**src/rtl/qoa_encoder.sv**
```systemverilog
// qoa_encoder: per-sample QOA encoder core (LMS predict, 3-bit quantize, decoder-exact reconstruct, LMS update); define QOA_ERR_EN to add out_err and lms_restore
module qoa_encoder #(
  parameter int LMS_TAPS = 4,
  parameter int HW_WIDTH = 16
) (
  input  logic                       sys_clk,
  input  logic                       sys_rst,
  input  logic                       in_valid,
  output logic                       in_ready,
  input  logic signed [HW_WIDTH-1:0] in_sample,
  input  logic [3:0]                 in_sf,
  output logic                       out_valid,
  input  logic                       out_ready,
  output logic [2:0]                 out_qr,
  output logic signed [HW_WIDTH-1:0] out_recon,
  input  logic                       ld_en,
  input  logic                       ld_sel,
  input  logic [1:0]                 ld_idx,
  input  logic [HW_WIDTH-1:0]        ld_data,
  input  logic                       rd_sel,
  input  logic [1:0]                 rd_idx,
  output logic [HW_WIDTH-1:0]        rd_data
`ifdef QOA_ERR_EN
  ,
  output logic [31:0]                out_err,
  input  logic                       lms_restore
`endif
);
  typedef enum logic [2:0] {IDLE, PREDICT, QUANT, UPDATE, HOLD} state_t;
  localparam logic [16:0] RECIP [16] = '{17'd65536, 17'd9363, 17'd3121, 17'd1457, 17'd781, 17'd475, 17'd311, 17'd216,
                                         17'd156, 17'd117, 17'd90, 17'd71, 17'd57, 17'd47, 17'd39, 17'd32};
  localparam logic [15:0] SF_TAB [16] = '{16'd1, 16'd7, 16'd21, 16'd45, 16'd84, 16'd138, 16'd211, 16'd304,
                                          16'd421, 16'd562, 16'd731, 16'd928, 16'd1157, 16'd1419, 16'd1715, 16'd2048};
  localparam logic [2:0] QUANT_TAB [17] = '{3'd7, 3'd7, 3'd7, 3'd5, 3'd5, 3'd3, 3'd3, 3'd1, 3'd0,
                                            3'd0, 3'd2, 3'd2, 3'd4, 3'd4, 3'd6, 3'd6, 3'd6};
  state_t state, state_n;
  logic signed [HW_WIDTH-1:0] hist [LMS_TAPS];
  logic signed [HW_WIDTH-1:0] wts [LMS_TAPS];
  logic signed [31:0] acc;
  logic [1:0] tap;
  logic signed [15:0] samp;
  logic [3:0] sf;
  logic signed [18:0] p_c, p_r;
  logic signed [17:0] r_c;
  logic signed [35:0] nm;
  logic signed [19:0] n0, n_c, n_cl, sum;
  logic [2:0] qr_c, qr_r;
  logic [15:0] mag;
  logic signed [15:0] dq, delta, recon_c;
`ifdef QOA_ERR_EN
  logic signed [HW_WIDTH-1:0] hist_s [LMS_TAPS];
  logic signed [HW_WIDTH-1:0] wts_s [LMS_TAPS];
  logic signed [16:0] err_c;
`endif
  // state register
  always_ff @(posedge sys_clk) state <= sys_rst ? IDLE : state_n;
  // sequencing: accept in IDLE, four MAC taps, quantize, update, hold until taken
  always_comb begin
    state_n = (state == IDLE) ? (in_valid ? PREDICT : IDLE) :
              (state == PREDICT) ? ((tap == 2'd3) ? QUANT : PREDICT) :
              (state == QUANT) ? UPDATE :
              (state == UPDATE) ? HOLD :
              (out_ready ? IDLE : HOLD);
    in_ready = state == IDLE;
    out_valid = state == HOLD;
  end
  // quantizer and decoder-side reconstruction arithmetic
  always_comb begin
    p_c = 19'(acc >>> 13);
    r_c = {{2{samp[15]}}, samp} - p_c[17:0];
    nm = 36'(r_c) * 36'($signed({1'b0, RECIP[sf]})) + 36'sd32768;
    n0 = 20'(nm >>> 16);
    n_c = n0 + 20'(r_c > 18'sd0) - 20'(r_c < 18'sd0) - 20'(n0 > 20'sd0) + 20'(n0 < 20'sd0);
    n_cl = (n_c > 20'sd8) ? 20'sd8 : (n_c < -20'sd8) ? -20'sd8 : n_c;
    qr_c = QUANT_TAB[5'(n_cl + 20'sd8)];
    mag = (qr_r[2:1] == 2'd0) ? (16'd3 * SF_TAB[sf] + 16'd2) >> 2 :
          (qr_r[2:1] == 2'd1) ? (16'd5 * SF_TAB[sf] + 16'd1) >> 1 :
          (qr_r[2:1] == 2'd2) ? (16'd9 * SF_TAB[sf] + 16'd1) >> 1 : 16'd7 * SF_TAB[sf];
    dq = qr_r[0] ? -$signed(mag) : $signed(mag);
    sum = 20'(p_r) + 20'(dq);
    recon_c = (sum > 20'sd32767) ? 16'sh7fff : (sum < -20'sd32768) ? 16'sh8000 : sum[15:0];
    delta = dq >>> 4;
`ifdef QOA_ERR_EN
    err_c = 17'(samp) - 17'(recon_c);
`endif
  end
  // combinational LMS register readback
  always_comb rd_data = rd_sel ? wts[rd_idx] : hist[rd_idx];
  // datapath registers and LMS state
  always_ff @(posedge sys_clk) begin
    if (sys_rst) begin
      for (int i = 0; i < LMS_TAPS; i++) begin
        hist[i] <= '0;
        wts[i] <= '0;
`ifdef QOA_ERR_EN
        hist_s[i] <= '0;
        wts_s[i] <= '0;
`endif
      end
      acc <= '0;
      tap <= '0;
      samp <= '0;
      sf <= '0;
      p_r <= '0;
      qr_r <= '0;
      out_qr <= '0;
      out_recon <= '0;
`ifdef QOA_ERR_EN
      out_err <= '0;
`endif
    end else begin
      if (state == IDLE) begin
`ifdef QOA_ERR_EN
        if (lms_restore) begin
          hist <= hist_s;
          wts <= wts_s;
        end else
`endif
        if (ld_en && ld_sel) wts[ld_idx] <= ld_data;
        else if (ld_en) hist[ld_idx] <= ld_data;
        if (in_valid) begin
          samp <= in_sample;
          sf <= in_sf;
          acc <= '0;
          tap <= '0;
        end
      end
      if (state == PREDICT) begin
        acc <= acc + 32'(hist[tap]) * 32'(wts[tap]);
        tap <= tap + 2'd1;
`ifdef QOA_ERR_EN
        if (tap == 2'd0) begin
          hist_s <= hist;
          wts_s <= wts;
        end
`endif
      end
      if (state == QUANT) begin
        p_r <= p_c;
        qr_r <= qr_c;
      end
      if (state == UPDATE) begin
        for (int i = 0; i < LMS_TAPS; i++) wts[i] <= wts[i] + (hist[i][HW_WIDTH-1] ? -delta : delta);
        for (int i = 0; i < LMS_TAPS - 1; i++) hist[i] <= hist[i+1];
        hist[LMS_TAPS-1] <= recon_c;
        out_qr <= qr_r;
        out_recon <= recon_c;
`ifdef QOA_ERR_EN
        out_err <= 32'(err_c) * 32'(err_c);
`endif
      end
    end
  end
endmodule
```
**config.mk**
```make
export PLATFORM = ihp-sg13g2
export DESIGN_NAME = qoa_encoder
export DESIGN_NICKNAME = d
export VERILOG_FILES = /design/src/rtl/qoa_encoder.sv
export SDC_FILE = /design/constraint.sdc
export NUM_CORES = 2
export LEC_CHECK = 0
export ABC_AREA = 0
export BUFFER_PORTS_ARGS = -buffer_cell sg13g2_buf_2
export CAP_MARGIN = 5
export CORE_MARGIN = 35
export CORE_UTILIZATION = 60
export CTS_BUF_LIST = sg13g2_buf_16
export CTS_CLUSTER_DIAMETER = 50
export DETAILED_ROUTE_END_ITERATION = 10
export PLACE_DENSITY = 0.79
export SLEW_MARGIN = 20
export SYNTH_ARGS = -nofsm -noshare
export SYNTH_HDL_FRONTEND = slang
export SYNTH_SLANG_ARGS = --single-unit
```
**constraint.sdc**
```tcl
create_clock -name sys_clk -period 9.1 [get_ports sys_clk]
set_input_delay 0.455 -clock sys_clk [delete_from_list [all_inputs] [get_ports sys_clk]]
set_output_delay 0.455 -clock sys_clk [all_outputs]
set_load 0.02 [all_outputs]
```
* Word-level counts from Yosys, hierarchy flattened
Memory sizes are Yosys's and may differ from the RTL's. A register that Yosys moved wholly into a read port is not among the register bits. Cells that the tools add are included.
Storage, ports and cells: register bits 95, latch bits 0, memory bits (writable) 128, ROM bits 624, output and inout bits 37, word-level logic and storage cells 135, memories kept 5
Memory list:
- (name not given) | depth 16, width 17, rd ports 1, clocked after Yosys merged registers in 0, write ports 0, line 71 | nm = 36'(r_c) * 36'($signed({1'b0, RECIP[sf]})) + 36'sd32768;
- (name not given) | depth 16, width 16, rd ports 1, clocked after Yosys merged registers in 0, write ports 0, line 78 | (qr_r[2:1] == 2'd2) ? (16'd9 * SF_TAB[sf] + 16'd1) >> 1 : 16'd7 * SF_TAB[sf];
- (name not given) | depth 32, width 3, rd ports 1, clocked after Yosys merged registers in 1, write ports 0, line 75 | qr_c = QUANT_TAB[5'(n_cl + 20'sd8)];
- hist | depth 4, width 16, rd ports 6, clocked after Yosys merged registers in 1, write ports 4, line 37 | logic signed [HW_WIDTH-1:0] hist [LMS_TAPS];
- wts | depth 4, width 16, rd ports 6, clocked after Yosys merged registers in 1, write ports 4, line 38 | logic signed [HW_WIDTH-1:0] wts [LMS_TAPS];
Operators by class: $add $sub $neg 19, multiply operators 6, div/mod/pow operators 0, magnitude comparators 9, equal/unequal tests 7, shift operators 0, mux-type cells 62, bitwise operators 10, reductions and logical operators 9
Operators by type and width (count):
- $mux W16 | 23
- $mux W32 | 3
- $add A16 B16 Y16 | 4
- $add A20 B1 Y20 | 2
- $sub A20 B1 Y20 | 2
- $add A36 B17 Y36 const B | 1
- $mul A18 B18 Y36 | 1
- $mux W17 | 2
- $add A16 B1 Y16 const B | 2
- $add A32 B32 Y32 | 1
- $mul A16 B16 Y32 | 1
- $mul A3 B16 Y16 const A | 2
- $reduce_or A16 Y1 | 2
- $add A19 B16 Y20 | 1
- $gt A20 B1 Y1 const B | 1
- $gt A20 B16 Y1 const B | 1
- $gt A20 B5 Y1 const B | 1
- $lt A20 B1 Y1 const B | 1
- $lt A20 B16 Y1 const B | 1
- $lt A20 B4 Y1 const B | 1
- $mux W2 | 10
- $gt A18 B1 Y1 const B | 1
- $lt A18 B1 Y1 const B | 1
- $sub A18 B18 Y18 | 1
- other kinds (24) | 56

* Depth between registers and ports, before layout
depth after elaboration 16, depth in mapped cells 49, depth with buffers taken out 33

* Worst setup path after synthesis
No wires, ideal clock.
path kind flip-flop to flip-flop, from reg acc[13], to reg qr_r[2], arrival time 4.961 ns, data required time 8.962 ns, slack 4.001 ns, cell stages (with the launch flop) 47, clock period less this slack 5.099 ns, cell sequence dfrbpq_1 -> buf_16 -> nor2b_2 -> buf_8 -> a221oi_1 -> buf_8 -> o21ai_1 -> buf_8 -> a21o_1 -> buf_8 -> and4_1 -> buf_4 -> nor4_2 -> or3_1 -> buf_8 -> and2_1 -> buf_4 -> nor2_1 -> [... 11 more ...] -> xnor2_1 -> buf_2 -> inv_4 -> or2_1 -> buf_2 -> or2_1 -> o21ai_1 -> buf_2 -> nor2_1 -> a221oi_1 -> xnor2_1 -> and3_1 -> and4_1 -> o21ai_1 -> xor2_1 -> a21oi_1 -> nor3_2 -> a221oi_1
Between the ends: word-level cells in the longest chain between the ends 12
Ends and longest elaborated chain:
- from (decl) | line 39 | logic signed [31:0] acc;
- from (signal assigned) | line 129 | acc <= acc + 32'(hist[tap]) * 32'(wts[tap]);
- $sub A18 B18 Y18 * | line 70 | r_c = {{2{samp[15]}}, samp} - p_c[17:0];
- $mul A18 B18 Y36 | line 71
- $add A36 B17 Y36 | line 71
- $add A20 B1 Y20 | line 73 | n_c = n0 + 20'(r_c > 18'sd0) - 20'(r_c < 18'sd0) - 20'(n0 > 20'sd0) + 20'(n0 < 20'sd0);
- $sub A20 B1 Y20 (2 in a row) | line 73
- $add A20 B1 Y20 * | line 73
- $lt A20 B4 Y1 | line 74 | n_cl = (n_c > 20'sd8) ? 20'sd8 : (n_c < -20'sd8) ? -20'sd8 : n_c;
- $mux W5 | line 74
- $mux W5 * | line 74
- $add A5 B5 Y5 * | line 75
- $not A5 Y5 (not written as such) * | line 75
- to (decl) | line 47 | logic [2:0] qr_c, qr_r;
Mark *: on every way between the ends. The rest lies on a longest branch, timed or not. A chain may end at the register's enable or synchronous reset.

==> impl_metrics.csv <==
group,metric,value,unit
floorplan,rows,99,
clock_tree,cts-root-buf,"buf_16",
setup_path,arrival,7.05,ns
sta,timing.final.ws_setup,2.20,ns
logic_synthesis,synth_comb_area_leader,"simple AND/OR/NAND/NOR gates",
status,status,"completed",
pwr,power_per_cell_area,56.1,mW/mm2
grt,grt_overflow,0,
cells_and_area,antenna_cells,0,
clock_tree,clk_latency,0.29,ns
clock_tree,cts_sinks,228,
setup_path,worstPathMaxFanout,8,
cells_and_area,multi_input_area,0.0636,mm2
floorplan,die_w,449,um
clock_tree,cts_hold_buf,0,
detailed_routing,drt_iter0_drc,4150,
cells_and_area,final_common_cell,"nand2_1",
setup_path,worst_ep_required_time,9.25,ns
clock_tree,cts_tree,"built",
clock_tree,numCtsBuffers,55,
setup_path,cp-start-kind,"flip-flop",
min_path,hold_path.class,"reg2reg",
floorplan,ios,84,
sta,rsz0062_at_grt,"no",
floorplan,dieArea,0.202,mm2
detailed_routing,route.detailed.wl_per_inst,27.6,um
grt,grt_use_total,12.6,%
sta,slew_headroom,69.4,%
logic_synthesis,ys_seq_area_share,12.9,%
setup_path,reg2reg_setup_slack,2.20,ns
clock_tree,post_cts.repair.setup_buffers,0,
clock_tree,clockBufferDepth,3,
clock_tree,path_clk_slew,0.02,ns
logic_synthesis,yosys.area_share.simple,28.3,%
sta,tns,0,ns
logic_synthesis,yosys_warnings,1,
floorplan,start_util,60.9,%
cells_and_area,area_growth,-1.10,%
detailed_routing,antenna_left,0,
cells_and_area,seqCellArea,0.0112,mm2
setup_path,end_kind,"flip-flop",
cells_and_area,layout.nets,7448,
detailed_routing,viasPerCell,6.83,
cells_and_area,final_cell_mix,"nand2_1 (1,034), xnor2_1 (888), o21ai_1 (724), nor2_1 (717), a21oi_1 (568)",
cells_and_area,fill_cells,8098,
detailed_routing,vias,50806,
grt,antenna_found_initial,0,
sta,slew_violations,0,
placed_design,gp_congestion,0.588,
setup_path,critical_path_class,"reg2reg",
sta,drv_fanout,0,
logic_synthesis,synth-compound-area-share,21.3,%
setup_path,max_stage_delay,0.38,ns
cells_and_area,stdcell_area,0.0855,mm2
detailed_routing,drc,0,
setup_path,cp_common_cell,"o21ai_1",
grt,grt_max_degree,9,
floorplan,core,0.142,mm2
placed_design,dp_slack,2.39,ns
logic_synthesis,syn_area_per_cell,11.3,um2
placed_design,portBuffers,83,
placed_design,dpl_cell_area,0.0821,mm2
sta,post-route-period-util,75.8,%
detailed_routing,wl,205000,um
logic_synthesis,ys.flop_type,"dfrbpq_1",
clock_tree,cts_resized,0,
logic_synthesis,synth_area,0.0864,mm2
logic_synthesis,yosys-mux-area-fraction,4.40,%
logic_synthesis,ys_seq_elements,228,
clock_tree,cts_max_level,3,
floorplan,fp.dieH,449,um
detailed_routing,dr.pass1.iters,7,
logic_synthesis,synth_cells,7673,
grt,grt_pass1_wl,313000,um
sta,finClkSkew,0.0178,ns
sta,fin_crit,6.90,ns
logic_synthesis,synth-xor-area-share,19.6,%
grt,grt_pass1_vias,46126,
placed_design,place_hpwl,169000,um
sta,hold_violations,0,
sta,final-setup-viol-count,0,
sta,max_freq,145,MHz
setup_path,slowest_stage,"buf_1",
pwr,p_leak,3880,nW
setup_path,ff2ff_path_depth,38,
pwr,ir_drop,2190,uV
sta,worst_pin_slew,0.768,ns
floorplan,tap_cells,0,
pwr,total_power,4.79,mW
cells_and_area,drive_above_1_share,3.04,%
logic_synthesis,ys_types,41,
min_path,min_path_cells,2,
job,cap_violations,0,
-- where the power goes --
| group | internal [mW] | switching (mW) | total, mW |
|---|---|---|---|
| clock | 1.12 | 0.453 | 1.57 |
| combinational | 0.663 | 1.15 | 1.81 |
| sequential | 1.39 | 0.0209 | 1.41 |
| total | 3.16 | 1.62 | 4.79 |
-- stage by stage --
stage | instances | util, % | hold slack (ns)
6_report | 7437 | 60.2 | 0.297
5_1_grt | 7437 | 60.2 | 0.294
4_1_cts | 7437 | 60.2 | 0.295
3_5_place_dp | 7344 | 57.9 | 0.292
3_3_place_gp | 7344 | 57.9 | 0.288
2_1_floorplan | 7900 | - | 0.278
-- routing by layer --
metal | share of wire, % | track usage, % | routed length (um)
Metal4 | 10 | 1.24 | 20600
Metal3 | 43 | 19.6 | 88400
Metal5 | 0.51 | 0.120 | 1040
Metal2 | 46 | 30.5 | 95400
-- layout make-up --
cell class	count	share of cell area, %
Clock inverter	24	0.240
Clock buffer	69	3.66
Sequential cell	228	13.1
Timing Repair Buffer	578	5.08
Multi-Input combinational cell	6053	74.4
Tie cell	228	1.94
Inverter	257	1.65
-- path summary, 6_finish.rpt --
check,start,end
setup / recovery,flip-flop,acc[31]$_SDFFE_PP0P_
setup reg to reg,flip-flop,acc[31]$_SDFFE_PP0P_
hold reg to reg,out_qr[0]$_SDFFE_PP0P_,out_qr[0]$_SDFFE_PP0P_
hold / removal,out_qr[0]$_SDFFE_PP0P_,out_qr[0]$_SDFFE_PP0P_
-- cells in the mapped netlist, drive strengths merged, types with 67 or more instances --
cell type,instances,area share (%)
nand2,1040,8.8
dfrbpq,228,13
nand3,213,2.2
nand2b,160,1.7
nor2,727,6.1
mux4,67,3.0
a221oi,158,2.7
and2,160,1.7
xnor2,888,15
nor2b,115,1.2
o21ai,724,7.6
nor3,145,1.6
mux2,69,1.4
buf,1134,12
inv,257,1.6
nand4,85,1.1
xor2,276,4.6
a21o,196,2.9
or2,103,1.1
a21oi,577,6.1
a22oi,163,2.0
-- critical path: cells and delay by family, from the launching register on --
family | cells | cell delay [ns]
AO/OA/AOI/OAI | 19 | 2.54
buffers and inverters | 6 | 1.54
AND/OR/NAND/NOR | 6 | 1.06
XOR/XNOR | 6 | 0.96
flip-flops | 1 | 0.33
multiplexers | 1 | 0.31
-- flip-flops by register name, summed over array words and instances, names as in the netlist, named ones only --
register,flops
hist,64
wts,64
acc,32
p_r,19
out_recon,16
samp,16
sf,4
out_qr,3
qr_r,3
state,3
tap,2
-- kinds of logic after synthesis --
logic type	after synthesis
AOI/OAI and AO/OA	1818
xor gates and xnor gates	1164
buffers and inverters	1391
DFF	228
muxes	136
other	1
and+or+nand+nor	2935
Note: power is estimated with default switching activity, not from simulation.
